The PDK used here is ASAP7 with modified .lib files: the timing, capacitance and power values were changed, while the .lef, .gds and wire RC files are unchanged. All results below are for the modified .lib, and differ from what the original PDK gives.

--- src/rtl/uart_transceiver.sv ---
// rtl/uart_transceiver.sv - full-duplex 8N1 UART receiver and transmitter
//
// Purpose: deserialises i_RX_bit into bytes and serialises i_TX_byte onto
// o_TX_bit. Both directions share i_clk and i_rst but are otherwise independent.
//
// Ports:
//   i_clk            system clock, rising edge
//   i_rst            synchronous active-high reset
//   i_RX_bit         serial receive line (asynchronous, idles high)
//   o_Received_byte  last correctly framed byte
//   o_receive_state  one-cycle strobe: o_Received_byte updated
//   o_error          one-cycle strobe: stop bit sampled low
//   i_start          transmit request, honoured only while the transmitter is idle
//   i_TX_byte        byte to send, captured when i_start is accepted
//   o_TX_bit         serial transmit line (idles high)
//   o_transfer_state high while a frame is on the line
//   o_TX_done        one-cycle strobe at the end of the stop bit

module uart_transceiver #(
    parameter int CLKS_PER_BIT = 434,
    parameter int DATA_LENGTH  = 8
) (
    input  logic                   i_clk,
    input  logic                   i_rst,
    input  logic                   i_RX_bit,
    output logic [DATA_LENGTH-1:0] o_Received_byte,
    output logic                   o_receive_state,
    output logic                   o_error,
    input  logic                   i_start,
    input  logic [DATA_LENGTH-1:0] i_TX_byte,
    output logic                   o_TX_bit,
    output logic                   o_transfer_state,
    output logic                   o_TX_done
);

    localparam int CNT_W = $clog2(CLKS_PER_BIT);
    localparam int BIT_W = (DATA_LENGTH > 1) ? $clog2(DATA_LENGTH) : 1;

    localparam logic [CNT_W-1:0] CNT_LAST  = CNT_W'(CLKS_PER_BIT - 1);
    localparam logic [CNT_W-1:0] HALF_LAST = CNT_W'(CLKS_PER_BIT / 2 - 1);
    localparam logic [BIT_W-1:0] BIT_LAST  = BIT_W'(DATA_LENGTH - 1);

    typedef enum logic [1:0] {
        S_IDLE,
        S_START,
        S_DATA,
        S_STOP
    } state_t;

    // ------------------------------------------------------------------
    // Receiver
    // ------------------------------------------------------------------
    logic                   rx_meta;
    logic                   rx_sync;
    state_t                 rx_state,   rx_state_n;
    logic [CNT_W-1:0]       rx_cnt,     rx_cnt_n;
    logic [BIT_W-1:0]       rx_bit_idx, rx_bit_idx_n;
    logic [DATA_LENGTH-1:0] rx_shift,   rx_shift_n;
    logic [DATA_LENGTH-1:0] rx_byte,    rx_byte_n;
    logic                   rx_valid,   rx_valid_n;
    logic                   rx_err,     rx_err_n;

    always_ff @(posedge i_clk) begin
        if (i_rst) begin
            // Synchroniser resets to the idle level so reset never fakes a start bit.
            rx_meta    <= 1'b1;
            rx_sync    <= 1'b1;
            rx_state   <= S_IDLE;
            rx_cnt     <= '0;
            rx_bit_idx <= '0;
            rx_shift   <= '0;
            rx_byte    <= '0;
            rx_valid   <= 1'b0;
            rx_err     <= 1'b0;
        end else begin
            rx_meta    <= i_RX_bit;
            rx_sync    <= rx_meta;
            rx_state   <= rx_state_n;
            rx_cnt     <= rx_cnt_n;
            rx_bit_idx <= rx_bit_idx_n;
            rx_shift   <= rx_shift_n;
            rx_byte    <= rx_byte_n;
            rx_valid   <= rx_valid_n;
            rx_err     <= rx_err_n;
        end
    end

    always_comb begin
        rx_state_n   = rx_state;
        rx_cnt_n     = rx_cnt;
        rx_bit_idx_n = rx_bit_idx;
        rx_shift_n   = rx_shift;
        rx_byte_n    = rx_byte;
        rx_valid_n   = 1'b0;
        rx_err_n     = 1'b0;
        case (rx_state)
            S_IDLE: begin
                if (!rx_sync) begin
                    rx_state_n = S_START;
                    rx_cnt_n   = '0;
                end
            end
            S_START: begin
                // Half a bit in: a line that has gone back high was a glitch.
                if (rx_cnt == HALF_LAST) begin
                    rx_cnt_n     = '0;
                    rx_bit_idx_n = '0;
                    rx_state_n   = rx_sync ? S_IDLE : S_DATA;
                end else begin
                    rx_cnt_n = rx_cnt + 1'b1;
                end
            end
            S_DATA: begin
                if (rx_cnt == CNT_LAST) begin
                    rx_cnt_n   = '0;
                    // LSB arrives first, so shift in at the top and move right.
                    rx_shift_n = {rx_sync, rx_shift[DATA_LENGTH-1:1]};
                    if (rx_bit_idx == BIT_LAST) begin
                        rx_state_n = S_STOP;
                    end else begin
                        rx_bit_idx_n = rx_bit_idx + 1'b1;
                    end
                end else begin
                    rx_cnt_n = rx_cnt + 1'b1;
                end
            end
            S_STOP: begin
                if (rx_cnt == CNT_LAST) begin
                    rx_cnt_n   = '0;
                    rx_state_n = S_IDLE;
                    if (rx_sync) begin
                        rx_byte_n  = rx_shift;
                        rx_valid_n = 1'b1;
                    end else begin
                        rx_err_n = 1'b1;
                    end
                end else begin
                    rx_cnt_n = rx_cnt + 1'b1;
                end
            end
            default: rx_state_n = S_IDLE;
        endcase
    end

    assign o_Received_byte = rx_byte;
    assign o_receive_state = rx_valid;
    assign o_error         = rx_err;

    // ------------------------------------------------------------------
    // Transmitter
    // ------------------------------------------------------------------
    state_t                 tx_state,   tx_state_n;
    logic [CNT_W-1:0]       tx_cnt,     tx_cnt_n;
    logic [BIT_W-1:0]       tx_bit_idx, tx_bit_idx_n;
    logic [DATA_LENGTH-1:0] tx_shift,   tx_shift_n;
    logic                   tx_line,    tx_line_n;
    logic                   tx_busy,    tx_busy_n;
    logic                   tx_done,    tx_done_n;

    always_ff @(posedge i_clk) begin
        if (i_rst) begin
            tx_state   <= S_IDLE;
            tx_cnt     <= '0;
            tx_bit_idx <= '0;
            tx_shift   <= '0;
            tx_line    <= 1'b1;
            tx_busy    <= 1'b0;
            tx_done    <= 1'b0;
        end else begin
            tx_state   <= tx_state_n;
            tx_cnt     <= tx_cnt_n;
            tx_bit_idx <= tx_bit_idx_n;
            tx_shift   <= tx_shift_n;
            tx_line    <= tx_line_n;
            tx_busy    <= tx_busy_n;
            tx_done    <= tx_done_n;
        end
    end

    // The line is registered: each state sets the level of the *next* bit at
    // the edge that ends the current one, so every bit lasts CLKS_PER_BIT cycles.
    always_comb begin
        tx_state_n   = tx_state;
        tx_cnt_n     = tx_cnt;
        tx_bit_idx_n = tx_bit_idx;
        tx_shift_n   = tx_shift;
        tx_line_n    = tx_line;
        tx_busy_n    = tx_busy;
        tx_done_n    = 1'b0;
        case (tx_state)
            S_IDLE: begin
                tx_line_n = 1'b1;
                if (i_start) begin
                    tx_shift_n = i_TX_byte;
                    tx_cnt_n   = '0;
                    tx_line_n  = 1'b0;
                    tx_busy_n  = 1'b1;
                    tx_state_n = S_START;
                end
            end
            S_START: begin
                if (tx_cnt == CNT_LAST) begin
                    tx_cnt_n     = '0;
                    tx_bit_idx_n = '0;
                    tx_line_n    = tx_shift[0];
                    tx_shift_n   = tx_shift >> 1;
                    tx_state_n   = S_DATA;
                end else begin
                    tx_cnt_n = tx_cnt + 1'b1;
                end
            end
            S_DATA: begin
                if (tx_cnt == CNT_LAST) begin
                    tx_cnt_n = '0;
                    if (tx_bit_idx == BIT_LAST) begin
                        tx_line_n  = 1'b1;
                        tx_state_n = S_STOP;
                    end else begin
                        tx_bit_idx_n = tx_bit_idx + 1'b1;
                        tx_line_n    = tx_shift[0];
                        tx_shift_n   = tx_shift >> 1;
                    end
                end else begin
                    tx_cnt_n = tx_cnt + 1'b1;
                end
            end
            S_STOP: begin
                if (tx_cnt == CNT_LAST) begin
                    tx_cnt_n   = '0;
                    tx_busy_n  = 1'b0;
                    tx_done_n  = 1'b1;
                    tx_state_n = S_IDLE;
                end else begin
                    tx_cnt_n = tx_cnt + 1'b1;
                end
            end
            default: tx_state_n = S_IDLE;
        endcase
    end

    assign o_TX_bit         = tx_line;
    assign o_transfer_state = tx_busy;
    assign o_TX_done        = tx_done;

endmodule

--- config.mk ---
export PLATFORM = asap7
export DESIGN_NAME = uart_transceiver
export DESIGN_NICKNAME = d
export VERILOG_FILES = /design/src/rtl/uart_transceiver.sv
export SDC_FILE = /design/constraint.sdc
export NUM_CORES = 1
export LEC_CHECK = 0
export ABC_CLOCK_PERIOD_IN_PS = 1822
export BUFFER_PORTS_ARGS = -buffer_cell BUFx2_ASAP7_75t_R
export CAP_MARGIN = 20
export CORE_MARGIN = 1.5
export CORE_UTILIZATION = 25
export CORNER = WC
export CTS_CLUSTER_SIZE = 12
export DETAILED_ROUTE_END_ITERATION = 16
export GPL_TIMING_DRIVEN = 0
export PLACE_DENSITY_LB_ADDON = 0.08
export SYNTH_ARGS = -nofsm -noshare
export SYNTH_HDL_FRONTEND = slang
export SYNTH_SLANG_ARGS = --single-unit
export WC_NLDM_LIB_FILES = /design/modified/asap7sc7p5t_AO_RVT_SS_nldm_211120.lib /design/modified/asap7sc7p5t_INVBUF_RVT_SS_nldm_220122.lib /design/modified/asap7sc7p5t_OA_RVT_SS_nldm_211120.lib /design/modified/asap7sc7p5t_SIMPLE_RVT_SS_nldm_211120.lib /design/modified/asap7sc7p5t_SEQ_RVT_SS_nldm_220123.lib
--- constraint.sdc ---
# times in ps, capacitances in fF
create_clock -name i_clk -period 1822 [get_ports i_clk]
set_clock_uncertainty 10 [all_clocks]
set_input_delay 91.1 -clock i_clk [delete_from_list [all_inputs] [get_ports i_clk]]
set_output_delay 91.1 -clock i_clk [all_outputs]
set_load 0.5 [all_outputs]
--- asap7_excerpts/config.mk ---
# From asap7/config.mk (excerpt)
# A value set with ?= is a default, which the design's own settings replace.
export DONT_USE_CELLS          = *x1p*_ASAP7* *xp*_ASAP7*
export DONT_USE_CELLS          += SDF* ICG*
export IO_PLACER_H             ?= M4
export IO_PLACER_V             ?= M5
export MIN_ROUTING_LAYER       ?= M2
export MIN_CLK_ROUTING_LAYER   ?= M4
export MAX_ROUTING_LAYER       ?= M7
--- asap7_excerpts/tech.lef ---
# From asap7/lef/asap7_tech_1x_201209.lef (excerpt)
LAYER M2
  TYPE ROUTING ;
  DIRECTION HORIZONTAL ;
  WIDTH 0.018 ;
  PITCH 0.045 0.036 ;
END M2
LAYER M3
  TYPE ROUTING ;
  DIRECTION VERTICAL ;
  PITCH 0.036 ;
  WIDTH 0.018 ;
END M3
LAYER M4
  TYPE ROUTING ;
  DIRECTION HORIZONTAL ;
  PITCH 0.048 ;
  WIDTH 0.024 ;
END M4
LAYER M5
  TYPE ROUTING ;
  DIRECTION VERTICAL ;
  PITCH 0.048 ;
  WIDTH 0.024 ;
END M5
LAYER M6
  TYPE ROUTING ;
  DIRECTION HORIZONTAL ;
  PITCH 0.064 ;
  WIDTH 0.032 ;
END M6
LAYER M7
  TYPE ROUTING ;
  DIRECTION VERTICAL ;
  PITCH 0.064 ;
  WIDTH 0.032 ;
  TYPE ROUTING ;
  DIRECTION VERTICAL ;
END M7
# From asap7/lef/asap7sc7p5t_28_R_1x_220121a.lef (excerpt)
SITE asap7sc7p5t
  CLASS CORE ;
  SIZE 0.054 BY 0.270 ;
END asap7sc7p5t
--- asap7_excerpts/setRC.tcl ---
# From asap7/setRC.tcl (excerpt)
# Resistance in kohm and capacitance in fF, per um of wire. Final timing uses extracted values instead.
set_layer_rc -layer M2 -resistance 4.62311E-02 -capacitance 1.84542E-01
set_layer_rc -layer M3 -resistance 3.63251E-02 -capacitance 1.53955E-01
set_layer_rc -layer M4 -resistance 2.03083E-02 -capacitance 1.89434E-01
set_layer_rc -layer M5 -resistance 1.93005E-02 -capacitance 1.71593E-01
set_layer_rc -layer M6 -resistance 1.18619E-02 -capacitance 1.76146E-01
set_layer_rc -layer M7 -resistance 1.25311E-02 -capacitance 1.47030E-01
set_wire_rc -signal -resistance 3.23151E-02 -capacitance 1.73323E-01
set_wire_rc -clock -resistance 5.13971E-02 -capacitance 1.44549E-01
--- asap7_excerpts/modified/cells.lib ---
/* modified .lib: these are not the original PDK's values */
/* Excerpt of the modified library that the flow read. Cells: for some kinds of gate, the type with
   the most total area after synthesis (run 1). It also covers part of the worst setup path after
   synthesis (run 1). Delay tables are given for some arcs of that path, cut to the rows and columns
   near its slews and loads. Where several tables fit an arc's edges, the slowest sets its delay;
   tables that set no delay on this path are left out. The other tables are samples, cut to their
   first index points. All files have the units and conditions of the first. Other cells, attributes
   and tables are omitted. */
/* /design/modified/asap7sc7p5t_AO_RVT_SS_nldm_211120.lib (modified) */
library (asap7sc7p5t_AO_RVT_SS_nldm_211120) {
  delay_model : table_lookup;
  capacitive_load_unit (1,ff);
  leakage_power_unit : "1pW";
  time_unit : "1ps";
  voltage_unit : "1V";
  input_threshold_pct_fall : 50;
  input_threshold_pct_rise : 50;
  nom_voltage : 0.63;
  output_threshold_pct_fall : 50;
  output_threshold_pct_rise : 50;
  slew_lower_threshold_pct_fall : 10;
  slew_lower_threshold_pct_rise : 10;
  slew_upper_threshold_pct_fall : 90;
  slew_upper_threshold_pct_rise : 90;
  lu_table_template (delay_template_7x7_x1) {
    variable_1 : input_net_transition;
    variable_2 : total_output_net_capacitance;
  }
  cell (AO21x1_ASAP7_75t_R) {
    area : 0.08748;
    leakage_power () {
      value : 2297.62;
    }
    pin (Y) {
      direction : output;
      function : "(A1 * A2) + (B)";
      timing () {
        related_pin : "A1";
        timing_sense : positive_unate;
        timing_type : combinational;
        cell_rise (delay_template_7x7_x1) {
          index_1 ("5, 10, 20");
          index_2 ("0.72, 1.44");
          values ( \
            "31.1536, 37.7829", \
            "32.7478, 39.381", \
            "35.8313, 42.4212" \
          );
        }
      }
    }
    pin (A1) {
      direction : input;
      capacitance : 0.612262;
    }
    pin (A2) {
      direction : input;
      capacitance : 0.62862;
    }
    pin (B) {
      direction : input;
      capacitance : 0.629678;
    }
  }
}
/* /design/modified/asap7sc7p5t_INVBUF_RVT_SS_nldm_220122.lib (modified) */
library (asap7sc7p5t_INVBUF_RVT_SS_nldm_211120) {
  lu_table_template (delay_template_7x7_x1) {
    variable_1 : input_net_transition;
    variable_2 : total_output_net_capacitance;
  }
  cell (BUFx2_ASAP7_75t_R) {
    area : 0.0729;
    leakage_power () {
      value : 1489.86;
    }
    pin (Y) {
      direction : output;
      function : "A";
    }
    pin (A) {
      direction : input;
      capacitance : 0.531825;
    }
  }
  cell (BUFx3_ASAP7_75t_R) {
    area : 0.08748;
    pin (Y) {
      direction : output;
      function : "A";
      timing () {
        related_pin : "A";
        timing_sense : positive_unate;
        timing_type : combinational;
        cell_fall (delay_template_7x7_x1) {
          index_1 ("20, 40, 80");
          index_2 ("5.76, 11.52");
          values ( \
            "43.4347, 54.5355", \
            "51.1474, 62.2436", \
            "63.5414, 74.8855" \
          );
        }
      }
    }
    pin (A) {
      direction : input;
      capacitance : 0.617092;
    }
  }
  cell (INVx1_ASAP7_75t_R) {
    area : 0.04374;
    leakage_power () {
      value : 664.729;
    }
    pin (Y) {
      direction : output;
      function : "!A";
      timing () {
        related_pin : "A";
        timing_sense : negative_unate;
        timing_type : combinational;
        cell_rise (delay_template_7x7_x1) {
          index_1 ("5, 10");
          index_2 ("0.72, 1.44");
          values ( \
            "13.8111, 20.3264", \
            "16.2706, 22.8309" \
          );
        }
      }
    }
    pin (A) {
      direction : input;
      capacitance : 0.723457;
    }
  }
}
/* /design/modified/asap7sc7p5t_OA_RVT_SS_nldm_211120.lib (modified) */
library (asap7sc7p5t_OA_RVT_SS_nldm_211120) {
  lu_table_template (delay_template_7x7_x1) {
    variable_1 : input_net_transition;
    variable_2 : total_output_net_capacitance;
  }
  power_lut_template (power_template_7x7_x1) {
    variable_1 : input_transition_time;
    variable_2 : total_output_net_capacitance;
  }
  cell (OA211x2_ASAP7_75t_R) {
    area : 0.11664;
    leakage_power () {
      value : 1773.33;
    }
    pin (Y) {
      direction : output;
      function : "(A1 * B * C) + (A2 * B * C)";
      timing () {
        related_pin : "B";
        timing_sense : positive_unate;
        timing_type : combinational;
        when : "(A1 * !A2 * C)";
        cell_rise (delay_template_7x7_x1) {
          index_1 ("10, 20, 40, 80");
          index_2 ("1.44, 2.88");
          values ( \
            "57.1678, 66.4296", \
            "60.9201, 70.1726", \
            "68.2806, 77.5045", \
            "80.8534, 90.2025" \
          );
        }
      }
      internal_power () {
        related_pin : "C";
        when : "(!A1 * A2 * B)";
        rise_power (power_template_7x7_x1) {
          index_1 ("5, 10, 20");
          index_2 ("1.44, 2.88");
          values ( \
            "0.0966167, 0.0991486", \
            "0.0961624, 0.0987017", \
            "0.0953624, 0.0981034" \
          );
        }
      }
    }
    pin (A1) {
      direction : input;
      capacitance : 0.502295;
    }
    pin (A2) {
      direction : input;
      capacitance : 0.534357;
    }
    pin (B) {
      direction : input;
      capacitance : 0.405086;
    }
    pin (C) {
      direction : input;
      capacitance : 0.416423;
    }
  }
}
/* /design/modified/asap7sc7p5t_SIMPLE_RVT_SS_nldm_211120.lib (modified) */
library (asap7sc7p5t_SIMPLE_RVT_SS_nldm_211120) {
  lu_table_template (delay_template_7x7_x1) {
    variable_1 : input_net_transition;
    variable_2 : total_output_net_capacitance;
  }
  power_lut_template (power_template_7x7_x1) {
    variable_1 : input_transition_time;
    variable_2 : total_output_net_capacitance;
  }
  cell (AND3x1_ASAP7_75t_R) {
    area : 0.08748;
    leakage_power () {
      value : 2367.25;
    }
    pin (Y) {
      direction : output;
      function : "(A * B * C)";
      timing () {
        related_pin : "A";
        timing_sense : positive_unate;
        timing_type : combinational;
        cell_rise (delay_template_7x7_x1) {
          index_1 ("5, 10, 20");
          index_2 ("0.72, 1.44, 2.88");
          values ( \
            "35.2757, 41.6928, 52.8257", \
            "36.6072, 42.9865, 54.1512", \
            "39.6594, 46.0575, 57.2143" \
          );
        }
      }
    }
    pin (A) {
      direction : input;
      capacitance : 0.702295;
    }
    pin (B) {
      direction : input;
      capacitance : 0.65425;
    }
    pin (C) {
      direction : input;
      capacitance : 0.653239;
    }
  }
  cell (NAND2x1_ASAP7_75t_R) {
    area : 0.08748;
    leakage_power () {
      value : 826.119;
    }
    pin (Y) {
      direction : output;
      function : "(!A) + (!B)";
      timing () {
        related_pin : "B";
        timing_sense : negative_unate;
        timing_type : combinational;
        cell_rise (delay_template_7x7_x1) {
          index_1 ("20, 40, 80");
          index_2 ("0.72, 1.44");
          values ( \
            "20.8821, 26.5604", \
            "27.4955, 34.9714", \
            "36.62, 46.7815" \
          );
        }
      }
      internal_power () {
        related_pin : "B";
        rise_power (power_template_7x7_x1) {
          index_1 ("5, 10");
          index_2 ("0.72, 1.44, 2.88");
          values ( \
            "0.106835, 0.110177, 0.112608", \
            "0.102448, 0.106632, 0.10953" \
          );
        }
      }
    }
    pin (A) {
      direction : input;
      capacitance : 0.971144;
    }
    pin (B) {
      direction : input;
      capacitance : 0.970666;
    }
  }
  cell (NOR2x1_ASAP7_75t_R) {
    area : 0.08748;
    leakage_power () {
      value : 1460.73;
    }
    pin (Y) {
      direction : output;
      function : "(!A * !B)";
      timing () {
        related_pin : "A";
        timing_sense : negative_unate;
        timing_type : combinational;
        cell_rise (delay_template_7x7_x1) {
          index_1 ("5, 10, 20");
          index_2 ("0.72, 1.44");
          values ( \
            "12.5502, 16.7353", \
            "14.0191, 18.2353", \
            "16.562, 20.8096" \
          );
        }
      }
    }
    pin (A) {
      direction : input;
      capacitance : 1.23167;
    }
    pin (B) {
      direction : input;
      capacitance : 1.25191;
    }
  }
  cell (OR3x1_ASAP7_75t_R) {
    area : 0.08748;
    leakage_power () {
      value : 1165.69;
    }
    pin (Y) {
      direction : output;
      function : "(A) + (B) + (C)";
    }
    pin (A) {
      direction : input;
      capacitance : 0.631556;
    }
    pin (B) {
      direction : input;
      capacitance : 0.587538;
    }
    pin (C) {
      direction : input;
      capacitance : 0.588138;
    }
  }
  cell (OR4x1_ASAP7_75t_R) {
    area : 0.10206;
    pin (Y) {
      direction : output;
      function : "(A) + (B) + (C) + (D)";
      timing () {
        related_pin : "B";
        timing_sense : positive_unate;
        timing_type : combinational;
        cell_fall (delay_template_7x7_x1) {
          index_1 ("10, 20, 40");
          index_2 ("0.72, 1.44");
          values ( \
            "77.3332, 86.3056", \
            "79.8695, 88.8498", \
            "85.5497, 94.5129" \
          );
        }
      }
    }
    pin (A) {
      direction : input;
      capacitance : 0.637086;
    }
    pin (B) {
      direction : input;
      capacitance : 0.586362;
    }
    pin (C) {
      direction : input;
      capacitance : 0.581731;
    }
    pin (D) {
      direction : input;
      capacitance : 0.603688;
    }
  }
  cell (XNOR2x2_ASAP7_75t_R) {
    area : 0.16038;
    leakage_power () {
      value : 4329.55;
    }
    pin (Y) {
      direction : output;
      function : "(A * B) + (!A * !B)";
      timing () {
        related_pin : "A";
        timing_sense : positive_unate;
        timing_type : combinational;
        when : "B";
        cell_rise (delay_template_7x7_x1) {
          index_1 ("5, 10");
          index_2 ("1.44, 2.88, 5.76");
          values ( \
            "27.7143, 32.829, 41.6662", \
            "28.8644, 33.9809, 42.8191" \
          );
        }
      }
    }
    pin (A) {
      direction : input;
      capacitance : 0.974366;
    }
    pin (B) {
      direction : input;
      capacitance : 0.927494;
    }
  }
}
/* /design/modified/asap7sc7p5t_SEQ_RVT_SS_nldm_220123.lib (modified) */
library (asap7sc7p5t_SEQ_RVT_SS_nldm_220123) {
  lu_table_template (delay_template_7x7) {
    variable_1 : input_net_transition;
    variable_2 : total_output_net_capacitance;
  }
  power_lut_template (passive_power_template_7x1) {
    variable_1 : input_transition_time;
  }
  cell (DFFHQNx1_ASAP7_75t_R) {
    area : 0.2916;
    leakage_power () {
      value : 3872.34;
    }
    pin (QN) {
      direction : output;
      function : "IQN";
      timing () {
        related_pin : "CLK";
        timing_sense : non_unate;
        timing_type : rising_edge;
        cell_fall (delay_template_7x7) {
          index_1 ("5, 10, 20");
          index_2 ("0.72, 1.44");
          values ( \
            "60.6701, 67.9813", \
            "62.2655, 69.5729", \
            "65.45, 72.7574" \
          );
        }
      }
    }
    pin (CLK) {
      direction : input;
      capacitance : 0.442172;
      internal_power () {
        when : "(!D * !QN)";
        fall_power (passive_power_template_7x1) {
          index_1 ("5, 10, 20");
          values ( \
            "0.257242, 0.256043, 0.253708" \
          );
        }
      }
    }
    pin (D) {
      direction : input;
      capacitance : 0.519479;
    }
    ff (IQN,IQNN) {
      clocked_on : "CLK";
      next_state : "!D";
    }
  }
}
The following results are with the modified .lib, not the original.
# --- Word-level counts from Yosys, hierarchy flattened ---
# Cells that the tools add are included.
word_totals:
  reg_bits: 59
  latchBits: 0
  ram_bits: 0
  rom_bits: 0
  wordCells: 109
  mem_count: 0
op_classes:
  add_sub_neg: 4
  multipliers: 0
  div: 0
  n_lt_le_gt_ge: 0
  eq_ne: 23
  shift: 0
  muxes: 44
  bitwise_logic: 3
  reduce_logical: 19
op_table:
  columns: ["op", "n"]
  rows:
  - ["2-to-1 mux 9 bit", 5]
  - ["2-to-1 mux 8 bit", 4]
  - ["case mux 9 bit (3 select lines)", 1]
  - ["inequality test 2 bit, second input constant", 12]
  - ["case mux 8 bit (3 select lines)", 1]
  - ["2-to-1 mux 2 bit", 11]
  - ["adder 9 x 1 -> 9 bit, second input constant", 2]
  - ["== test 9 bit, second input constant", 2]
  - ["2-to-1 mux 3 bit", 6]
  - ["case mux 9 bit (2 select lines)", 1]
  - ["case mux 2 bit (4 select lines)", 2]
  - ["AND reduction 5 bit", 3]
  - ["case mux 3 bit (2 select lines)", 2]
  - ["== test 9 x 8 -> 1 bit, second input constant", 1]
  - ["2-to-1 mux 1 bit", 9]
  - ["AND reduction 3 bit", 3]
  - ["== test 2 bit, second input constant", 4]
  - ["AND reduction 4 bit", 2]
  - ["adder 3 x 1 -> 3 bit, second input constant", 2]
  - ["== test 3 bit, second input constant", 2]
  - ["nonzero test 2 bit", 3]
  - ["OR reduction 3 bit", 2]
  - ["== test 2 x 1 -> 1 bit, second input constant", 2]
  - ["zero test 2 bit", 2]
  - ["6 further kinds", 9]

# --- Logic depth before layout (Yosys ltp) ---
# Gate-level depths: netlist (run 1).
depth:
  ltp_word: 4
  mapped_depth: 9

# --- Worst setup path after synthesis (run 1) ---
# No wires, ideal clock.
synth_path:
  path_type: "register -> register"
  from: "register rx_cnt[0]"
  to: "register rx_byte[6] (netlist: o_Received_byte[6])"
  setup_time_ps: 26.4
  t_arrival_ps: 563.2
  required_time_ps: 1785.6
  slack_ps: 1222.5
  path_stages_with_launch: 10
  n_path_buf: 4
  synth_period_minus_slack_ps: 599.5
  cell_sequence: "DFFHQNx1 > BUFx6f > OR4x1 > OR4x1 > BUFx6f > OR2x4 > BUFx3 > BUFx3 > NAND2x1 > OA211x2"
synth_via:
  elab_chain_len: 2
synth_lines:
  columns: ["element", "line_no", "text"]
  rows:
  - ["start: declaration", "56", "logic [CNT_W-1:0] rx_cnt, rx_cnt_n;"]
  - ["start signal: assignment", "79", "rx_cnt <= rx_cnt_n;"]
  - ["== test 9 bit", "128", "if (rx_cnt == CNT_LAST) begin"]
  - ["AND reduction 3 bit (no line)", null, null]
  - ["end signal: assignment", "82", "rx_byte <= rx_byte_n;"]
  - ["end: declaration", "59", "logic [DATA_LENGTH-1:0] rx_byte, rx_byte_n;"]
# No other way between the ends.
# A chain may end at the register's enable or synchronous reset.

# --- Worst setup path after layout (run 1) ---
layout_path:
  from: "register rx_cnt[0]"
  to: "register rx_byte[7] (netlist: o_Received_byte[7])"
# Same word-level chain as after synthesis.

# --- The excerpt's cells in the synthesized netlist (run 1) ---
synth_cells_by_type:
  columns: ["cell", "n", "area_um2"]
  rows:
  - ["DFFHQNx1", 59, 17.204]
  - ["NAND2x1", 33, 2.887]
  - ["OA211x2", 21, 2.449]
  - ["AND3x1", 21, 1.837]
  - ["NOR2x1", 21, 1.837]
  - ["INVx1", 40, 1.750]
  - ["AO21x1", 19, 1.662]
  - ["OR3x1", 16, 1.400]
  - ["OR4x1", 8, 0.816]
  - ["XNOR2x2", 5, 0.802]
  - ["BUFx2", 10, 0.729]
  - ["BUFx3", 2, 0.175]
  - ["types not in the excerpt (22)", 70, 8.777]
  - ["total", 325, 42.326]

# --- Slew, load and delay along the worst setup path after synthesis (run 1) ---
# No wires, ideal clock.
synth_path_start:
  path_type: "register -> register"
  launch_clk_at_ps: 0.0
synth_path_arcs:
  columns: ["cell", "pins", "edge_in_out", "input_transition_ps", "load_cap_fF", "cell_delay_ps", "t_out_ps"]
  rows:
  - ["DFFHQNx1", "CLK->QN", "rise->fall", 0.0, 1.17, 63.7, 63.7]
  - ["BUFx6f", "A->Y", "fall->fall", 32.2, 4.86, 39.2, 102.9]
  - ["OR4x1", "B->Y", "fall->fall", 17.7, 0.58, 77.6, 180.5]
  - ["OR4x1", "C->Y", "fall->fall", 30.3, 1.17, 91.5, 272.0]
  - ["BUFx6f", "A->Y", "fall->fall", 39.0, 7.42, 44.8, 316.8]
  - ["OR2x4", "A->Y", "fall->fall", 22.5, 0.62, 70.8, 387.6]
  - ["BUFx3", "A->Y", "fall->fall", 26.6, 6.44, 47.3, 434.9]
  - ["BUFx3", "A->Y", "fall->fall", 31.9, 6.21, 48.9, 483.8]
  - ["NAND2x1", "B->Y", "fall->rise", 31.2, 0.41, 21.6, 505.4]
  - ["OA211x2", "B->Y", "rise->rise", 27.3, 0.52, 57.7, 563.2]
synth_capture:
  t_arrival_ps: 563.2
  required_time_ps: 1785.6
  slack_ps: 1222.5

The following results are with the modified .lib, not the original.
==> impl_metrics.ini, run 1 <==
[timing]
hold_violations = 0
slew_viol_final = 0
period_share_pct = 34.56
finalCriticalPeriod_ps = 629.7
setup_viol = 0
grt_setup_unrepaired = false
worst_pin_slew_ps = 180.2
tns_ps = 0
holdWs_ps = 32.90
fmax_mhz = 1588
slew_headroom_pct = 43.69

[floorplanning]
core_area_um2 = 164.5
die_width_um = 16.01
die_area_um2 = 256.4
row_count = 47
die_y_um = 16.01
ios = 25
start_util_pct = 25.74

[synth]
yosysSeqAreaShare_pct = 40.65
synth_seq_cells = 59
synth_cell_type_count = 34
syn_area_um2 = 42.33
async_flop_share_pct = 0
synth-simple-area-share_pct = 28.42
synth_comb_area_leader = simple AND/OR/NAND/NOR gates
synth_compound_area_share_pct = 18.64
synth-warning-count = 1
synth_ff_type = DFFHQNx1
synthesis.nets = 337
syn-mean-instance-area_um2 = 0.1302
syn_inst = 325
synth_fa_ha_area_share_pct = 0
synth_xor_area_share_pct = 3.789

[flow_run]
drv_cap = 0

[hold_path]
hold_path_class = input port to flop

[final_layout]
seq_area_um2 = 17.20
drive_gt1_share_pct = 32.51
nNetsFinal = 372
post-route-util_pct = 29.29
syn2layout_area_growth_pct = 13.81
fillers = 761
multi_input_area_um2 = 21.52
antenna_cells = 0

[status]
outcome = completed

[setup_path]
worstPathMaxFanout = 10
crit_family = simple AND/OR/NAND/NOR gates
required_ps = 1894
reg2reg_slack_ps = 1192
slowest_delay_ps = 94
slowest_stage = OR4x1
startpoint_type = flop
arrival_ps = 702
cp_cell_sequence = BUFx6f, OR4x1, OR4x1, BUFx6f, OR2x4, BUFx3, BUFx3, NAND2x1, OA211x2
endpoint_kind = flop
critical_path_buf_inv_count = 4
crit_type = flop to flop

[power]
powerDensity_nw_per_um2 = 834.6
peakVddDrop_v = 0.0002579
cellLeakagePower_uw = 0.6538

[routing]
route.detailed.wl_per_inst_um = 1.742
drt-pass1-iter-count = 3
vias_per_cell = 5.880
drt_iter0_markers = 56
drtAntennaViolNets = 0
drt-total-wl_um = 796
via_count = 2687
drc_errors = 0

[global_routing]
grt_max_degree = 11
grt_first_pass_wirelength_um = 1295
grt_overflow_total = 0
grt_pass1_vias = 2665
grt_usage_pct = 3.971

[cts]
clk_latency_ps = 102
ctsHoldBuffers = 0
numCtsBuffers = 9
cts.path.max_buffers = 2
cts_root_buffer = BUFx4
clock_sinks = 59
ctsResizeCount = 0
htree_levels = 3
cts_setup_buffers = 0
cts_tree = done
cts.clk_slew.worst_paths_ps = 34

[placed_design]
dp_hpwl_um = 565.8
numPortBuffers = 24
place.gp.congestion = 0.4953
[registers in the layout, summed over array words and instances (netlist names), 2 cells and up]
name             flops
o_Received_byte      8
rx_bit_idx           3
rx_cnt               9
rx_shift             8
rx_state             2
tx_bit_idx           3
tx_cnt               9
tx_shift             8
tx_state             2
[path summary, 6_finish.rpt]
check	start	end	depth (start not counted)
worst max-delay path	rx_cnt[0]$_SDFFE_PP0P_	o_Received_byte[7]$_SDFFE_PP0P_	9
worst min-delay path	i_RX_bit	rx_meta$_SDFF_PP1_	2
worst max register to register	rx_cnt[0]$_SDFFE_PP0P_	o_Received_byte[7]$_SDFFE_PP0P_	9
worst min register to register	rx_meta$_SDFF_PP1_	rx_sync$_SDFF_PP1_	1
[cell usage in the layout (no fill, tap or decap), types with 7 or more instances in the layout]
| cell type | n |
|---|---|
| DFFHQNx1 | 59 |
| INVx1 | 40 |
| BUFx2 | 35 |
| NAND2x1 | 33 |
| AND3x1 | 21 |
| NOR2x1 | 21 |
| OA211x2 | 21 |
| AO21x1 | 19 |
| OR3x1 | 16 |
| AND2x2 | 13 |
| BUFx4 | 10 |
| OR2x2 | 9 |
| OR4x1 | 8 |
| AOI211x1 | 8 |
| AOI21x1 | 7 |
[kinds of logic after synthesis]
family          Yosys count
xor+xnor                 10
simple gates            132
flops                    59
buf+inv                  58
compound gates           66
[per-layer routing]
metal	routed length, um	up-vias	GRT usage (%)
M7	0	-	0
M6	0	0	0
M5	27	0	1.340
M4	40	22	2.184
M3	384	50	7.667
M2	343	1450	8.196
M1	-	1165	-
[final cells by class]
cell class / instances / share of cell area (%)
clock inverters: 3 / 0.3935
multi-input cells: 208 / 44.67
repair buffers: 24 / 3.632
inverters: 40 / 3.632
flip-flops and latches: 59 / 35.71
clock buffers: 11 / 2.421
plain buffers: 18 / 3.844
well taps: 94 / 5.690
[per-stage QoR]
| step | worst slack (ps) | cell area [um^2] | instances | power (uW) |
|---|---|---|---|---|
| floorplan | 1222 | 42.33 | 325 | 23.70 |
| global placement | 1194 | 46.82 | 443 | 24.89 |
| detailed placement | 1192 | 46.82 | 443 | 24.86 |
| CTS | 1188 | 48.17 | 457 | 41.27 |
| global route | 1176 | 48.17 | 457 | 42.40 |
| finish | 1192 | 48.17 | 457 | 40.20 |
[cell usage after synthesis, types with 7 or more instances]
library cell | instances | area share, %
NOR2x1 | 21 | 4.3
BUFx2 | 10 | 1.7
AO21x1 | 19 | 3.9
OA211x2 | 21 | 5.8
OR3x1 | 16 | 3.3
OR4x1 | 8 | 1.9
DFFHQNx1 | 59 | 41
INVx1 | 40 | 4.1
AND2x2 | 13 | 2.7
NAND2x1 | 33 | 6.8
AOI21x1 | 7 | 1.9
OR2x2 | 9 | 1.9
AND3x1 | 21 | 4.3
AOI211x1 | 8 | 3.3
[where the power goes]
part / switching, uW / total (uW) / internal (uW)
combinational: 3.55 / 5.77 / 1.78
clock: 10.7 / 16.1 / 5.38
sequential: 0.502 / 18.3 / 17.6
No activity file was read; power rests on OpenSTA's default activity.
==> run 2: changes to the inputs <==
--- a/config.mk
+++ b/config.mk
@@ -5,7 +5,7 @@
 export SDC_FILE = /design/constraint.sdc
 export NUM_CORES = 1
 export LEC_CHECK = 0
-export ABC_CLOCK_PERIOD_IN_PS = 1822
+export ABC_CLOCK_PERIOD_IN_PS = 521
 export BUFFER_PORTS_ARGS = -buffer_cell BUFx2_ASAP7_75t_R
 export CAP_MARGIN = 20
 export CORE_MARGIN = 1.5
==> constraint.sdc (replaced) <==
# times in ps, capacitances in fF
create_clock -name i_clk -period 521 [get_ports i_clk]
set_clock_uncertainty 10 [all_clocks]
set_input_delay 26.05 -clock i_clk [delete_from_list [all_inputs] [get_ports i_clk]]
set_output_delay 26.05 -clock i_clk [all_outputs]
set_load 0.5 [all_outputs]
The following results are with the modified .lib, not the original.
==> run 2 against run 1 <==
Compared with the run above:
- the run now ends with negative setup slack unresolved
- hold slack worse by 22 ps
- routed wire length up 4.8%
- first-iteration DRC count down 8.9%
- sequential cell count unchanged
- sequential power rose to 3.5 times the previous value
- utilization up 1.3 points
- clock power rose to 4.1 times the previous value
- largest cell class unchanged
- highest routed layer unchanged
==> impl_metrics.ini, run 2 (synthesized netlist as in run 1, its figures left out) <==
[final_layout]
final_common_cell = DFFHQNx1
antenna_cells = 0
nNetsFinal = 389
syn2layout_area_growth_pct = 18.67
reg.largest.list = rx_cnt (9), tx_cnt (9)
layout_common_cells = 59 x DFFHQNx1, 48 x BUFx2, 40 x INVx1
fin_cells = 476
drive_gt1_share_pct = 36.13

[setup_path]
endpoint_kind = flop
rr_endpoint = rx_bit_idx[1]$_SDFFE_PP0P_
r2r-start = rx_cnt[4]$_SDFFE_PP0P_
startpoint_type = flop
arrival_ps = 625
required_ps = 592
r2r_cells = 7
crit_type = flop to flop
reg2reg_slack_ps = -33
worstPathMaxFanout = 6

[status]
violations = negative setup slack
outcome = finished with violations

[placed_design]
numPortBuffers = 24
dp_hpwl_um = 570
place.gp.congestion = 0.5030
placedCellCount = 443

[timing]
finalCriticalPeriod_ps = 554.0
setup_viol = 18
grt_setup_unrepaired = true
period_share_pct = 106.3
worst_pin_slew_ps = 179.2
tns_ps = -366.8
slew_viol_final = 0
hold_violations = 0
slew_headroom_pct = 43.99
fmax_mhz = 1805
setup_slack_ps = -32.97
holdWs_ps = 10.99

[global_routing]
grt_overflow_total = 0
grt_first_pass_wirelength_um = 1341
grt_max_degree = 11
grt_usage_pct = 4.093
grt_pass1_vias = 2753

[routing]
via_count = 2844
drt_iter0_markers = 51
drt-total-wl_um = 834
drt-pass1-iter-count = 3
drtAntennaViolNets = 0
drc_errors = 0
vias_per_cell = 5.975
route.detailed.wl_per_inst_um = 1.752

[power]
powerDensity_nw_per_um2 = 2957
peakVddDrop_v = 0.0008036
cellLeakagePower_uw = 0.6932

[flow_run]
drv_cap = 0

[cts]
cts_tree = done
cts_root_buffer = BUFx4
cts.path.max_buffers = 2
clock_sinks = 59
htree_levels = 3
clk_latency_ps = 103
numCtsBuffers = 9
cts.clk_slew.worst_paths_ps = 35

[floorplanning]
core_area_um2 = 164.5
die_width_um = 16.01
die_area_um2 = 256.4
row_count = 47
ios = 25
die_y_um = 16.01
start_util_pct = 25.74

[hold_path]
holdCritStartpoint = i_rst
hold_path_class = input port to flop
min_path_cells = 4
whs_endpoint = o_TX_done$_SDFF_PP0_
[run 2: cell count changes in the layout (fill, tap and decap cells not counted), sizes merged]
| cell | change |
|---|---|
| BUF | +18 |
| INV | +1 |
[run 2: how the worst max path moves through the flow]
stage / startpoint / endpoint / slack [ps] / depth (start not counted)
finish: rx_cnt[4]$_SDFFE_PP0P_ / rx_bit_idx[1]$_SDFFE_PP0P_ / -33 / 7
global route: rx_cnt[4]$_SDFFE_PP0P_ / rx_bit_idx[1]$_SDFFE_PP0P_ / -48 / 7
CTS: rx_cnt[0]$_SDFFE_PP0P_ / rx_bit_idx[1]$_SDFFE_PP0P_ / -57 / 9
detailed placement: rx_cnt[5]$_SDFFE_PP0P_ / rx_bit_idx[1]$_SDFFE_PP0P_ / -90 / 8
global placement: rx_cnt[5]$_SDFFE_PP0P_ / rx_bit_idx[1]$_SDFFE_PP0P_ / -89 / 8
floorplan: rx_cnt[5]$_SDFFE_PP0P_ / rx_bit_idx[1]$_SDFFE_PP0P_ / -66 / 8
[run 2: power by group]
| group | switching (uW) | internal (uW) |
|---|---|---|
| Sequential | 2.24 | 61.6 |
| Clock | 41.9 | 23.5 |
| Combinational | 12.2 | 6.32 |
| Total | 56.4 | 91.5 |
[run 2: cell type report]
class	count	area (um^2)
fill	830	114.2
multi-input combinational	208	21.70
sequential	59	17.20
timing repair buffer	45	3.587
tap	94	2.741
inverter	40	1.750
buffer	14	1.575
clock buffer	12	1.429
clock inverter	4	0.2479
[run 2: timing repair]
action / in CTS / in global routing
gates cloned: 1 / 0
hold endpoints to repair: 7 / 0
setup buffers: 12 / 3
setup endpoints to repair: 20 / 31
pin swaps: 7 / 4
hold buffers: 5 / 0
resized for setup: 6 / 1
[run 2: through the flow]
stage          util (%)  power [uW]  setup slack (ps)  cell area (um^2)
6_report          30.54       148.5            -32.97             50.23
5_1_grt           30.54       156.4            -48.35             50.23
4_1_cts           30.59       151.3            -57.42             50.32
3_5_place_dp      28.61       85.37            -90.04             47.05
3_3_place_gp      28.61       85.45            -88.75             47.05
2_1_floorplan         -       81.39            -65.84             42.56
[run 2: routing by layer]
layer	global-route usage (%)	vias up	wire length [um]	share of wire, %
M2	8.849	1539	370	44
M3	7.909	76	396	47
M7	0	-	0	0
M5	1.916	0	31	3.7
M4	1.280	28	35	4.2
M1	-	1201	-	-
M6	0	0	0	0
[run 2: critical path: stages (launching register included)]
cell      delay, ps
DFFHQNx1         83
OR4x1            88
OR4x1           105
OR3x1            80
BUFx6f           39
BUFx12f          30
OR3x1            70
AOI21x1          26
==> run 3: changes to the inputs <==
--- a/config.mk
+++ b/config.mk
@@ -5,14 +5,15 @@
 export SDC_FILE = /design/constraint.sdc
 export NUM_CORES = 1
 export LEC_CHECK = 0
+export ABC_AREA = 1
 export ABC_CLOCK_PERIOD_IN_PS = 521
-export BUFFER_PORTS_ARGS = -buffer_cell BUFx2_ASAP7_75t_R
 export CAP_MARGIN = 20
 export CORE_MARGIN = 1.5
 export CORE_UTILIZATION = 25
 export CORNER = WC
 export CTS_CLUSTER_SIZE = 12
 export DETAILED_ROUTE_END_ITERATION = 16
+export DONT_BUFFER_PORTS = 1
 export GPL_TIMING_DRIVEN = 0
 export PLACE_DENSITY_LB_ADDON = 0.08
 export SYNTH_ARGS = -nofsm -noshare
The following results are with the modified .lib, not the original.
==> run 3 against run 2 <==
Compared with the run above:
- combinational power rose to 8.6 times the previous value
- sequential power up 38%
- via count up 3.6%
- largest power group is now combinational logic
- clock-buffer cell count unchanged
- utilization down 1.9 points
- clock power up 0.6%
- critical path type unchanged
- critical endpoint is now tx_shift[5]$_SDFFE_PP0P_
- the flow now finishes without violations
- synthesized cell count up 21%
==> impl_metrics.ini, run 3 <==
[synth]
synth-warning-count = 1
syn-mean-instance-area_um2 = 0.1235
synthesis.nets = 406
yosys.area.top_type = DFFHQNx1
synthTopCellsByArea = DFFHQNx1 35%, NOR2x1 12%, NAND2x1 7.4%
async_flop_share_pct = 0
synth_ff_type = DFFHQNx1
syn_inst = 394
synth_seq_cells = 59
yosys.area.top_type_share_pct = 35.36
yosysMostFrequentCell = NOR2x1
syn_area_um2 = 48.65
synth_common_cells = 66 x NOR2x1, 60 x INVx1, 59 x DFFHQNx1
yosysSeqAreaShare_pct = 35.36
synth_cell_type_count = 30

[floorplanning]
die_width_um = 16.95
start_util_pct = 25.36
core_area_um2 = 191.8
die_y_um = 16.95
ios = 25
die_area_um2 = 287.3
row_count = 51

[global_routing]
grt_overflow_total = 0
grt_usage_pct = 4.134
grt_first_pass_wirelength_um = 1467
grt_max_degree = 11
grt_pass1_vias = 2890

[final_layout]
nNetsFinal = 440
drive_gt1_share_pct = 27.48
syn2layout_area_growth_pct = 13.01
antenna_cells = 0
final_common_cell = NOR2x1
reg.largest.list = rx_cnt (9), tx_cnt (9)
layout_common_cells = 66 x NOR2x1, 60 x INVx1, 59 x DFFHQNx1

[timing]
slew_viol_final = 0
tns_ps = 0
setup_viol = 0
finalCriticalPeriod_ps = 498.8
period_share_pct = 95.73
setup_slack_ps = 22.22
grt_setup_unrepaired = false
worst_pin_slew_ps = 147.7
hold_violations = 0
fmax_mhz = 2005
slew_headroom_pct = 53.85

[cts]
htree_levels = 3
ctsResizeCount = 0
cts_tree = done
clk_latency_ps = 103
clock_sinks = 59
numCtsBuffers = 9
cts.clk_slew.worst_paths_ps = 37
cts.path.max_buffers = 2
cts_root_buffer = BUFx4

[setup_path]
crit_type = flop to flop
rr_endpoint = tx_shift[5]$_SDFFE_PP0P_
endpoint_kind = flop
startpoint_type = flop
arrival_ps = 572
worstPathMaxFanout = 10
r2r_cells = 9
required_ps = 595
r2r-start = tx_state[1]$_SDFFE_PP0P_
reg2reg_slack_ps = 22

[placed_design]
numPortBuffers = 0
dp_hpwl_um = 652.5
place_ws_ps = 49.43
place.gp.congestion = 0.5293

[routing]
via_count = 2945
wl_m3_um = 422
drt-pass1-iter-count = 4
wl_m2_um = 414
vias_per_cell = 5.505
wl_m4_um = 39
drc_errors = 0
drt_iter0_markers = 32
route.detailed.wl_per_inst_um = 1.669
drtAntennaViolNets = 0
drt-total-wl_um = 893

[power]
powerDensity_nw_per_um2 = 5772
peakVddDrop_v = 0.001187
cellLeakagePower_uw = 0.7101

[status]
outcome = completed

[hold_path]
whs_endpoint = tx_shift[1]$_SDFFE_PP0P_
holdCritStartpoint = i_start
hold_path_class = input port to flop
min_path_cells = 4

[flow_run]
drv_cap = 0
run 3: worst max path at each step:
stage,startpoint,endpoint,slack [ps]
2_1_floorplan,rx_cnt[4]$_SDFFE_PP0P_,rx_shift[5]$_SDFFE_PP0P_,82
3_3_place_gp,tx_state[1]$_SDFFE_PP0P_,tx_shift[7]$_SDFFE_PP0P_,46
3_5_place_dp,tx_state[1]$_SDFFE_PP0P_,tx_shift[7]$_SDFFE_PP0P_,49
4_1_cts,tx_state[1]$_SDFFE_PP0P_,tx_shift[5]$_SDFFE_PP0P_,24
5_1_grt,tx_state[1]$_SDFFE_PP0P_,tx_shift[5]$_SDFFE_PP0P_,1
6_report,tx_state[1]$_SDFFE_PP0P_,tx_shift[5]$_SDFFE_PP0P_,22
run 3: cell families (layout without fill, tap and decap cells):
family | count (synthesis) | count (layout) | share of synthesized area (%)
flops | 59 | 59 | 35.36
xor+xnor | 10 | 10 | 3.296
simple gates | 176 | 176 | 36.23
buf+inv | 83 | 122 | 10.58
compound gates | 66 | 66 | 14.53
run 3: worst max-delay path, stage by stage, from the launching register on:
cell and delay, ps:
DFFHQNx1 109, INVx1 54, NOR2x1 46, NOR2x1 63, BUFx6f 63, NOR2x1 23, AOI21x1 20, BUFx2 35
AND2x2 34, NOR2x1 15
run 3: final cells by class:
type	count	area [um^2]
plain buffers	13	1.881
clock buffers	12	1.429
clock inverters	4	0.2479
fillers	898	136.9
inverters	70	3.266
multi-input cells	252	26.30
flip-flops and latches	59	17.20
well taps	102	2.974
repair buffers	23	1.677
run 3: through the flow:
stage | utilization [%] | power (uW) | hold WS [ps] | cell area [um^2] | cells
2_1_floorplan | - | 234.5 | 26.03 | 48.65 | 394
3_3_place_gp | 26.91 | 251.1 | 28.62 | 51.63 | 496
3_5_place_dp | 26.91 | 250.5 | 27.67 | 51.63 | 496
4_1_cts | 28.66 | 322.1 | 2.195 | 54.98 | 535
5_1_grt | 28.66 | 336.0 | 0.4352 | 54.98 | 535
6_report | 28.66 | 317.4 | 5.439 | 54.98 | 535
run 3: routing by layer:
metal,GRT usage (%),share of wire (%)
M2,9.244,46
M3,7.928,47
M4,1.877,4.4
M5,1.160,1.9
M6,0,0
M7,0,0
run 3: what timing repair did:
item,in CTS,in global routing
endpoints found under the hold margin,17,0
setup buffers,0,0
hold buffers,23,0
run 3: where the power goes:
part | internal, uW | leakage [uW] | switching (uW)
registers | 74.7 | 0.190 | 13.4
clock network | 23.5 | 0.0225 | 42.4
logic | 52.6 | 0.497 | 110
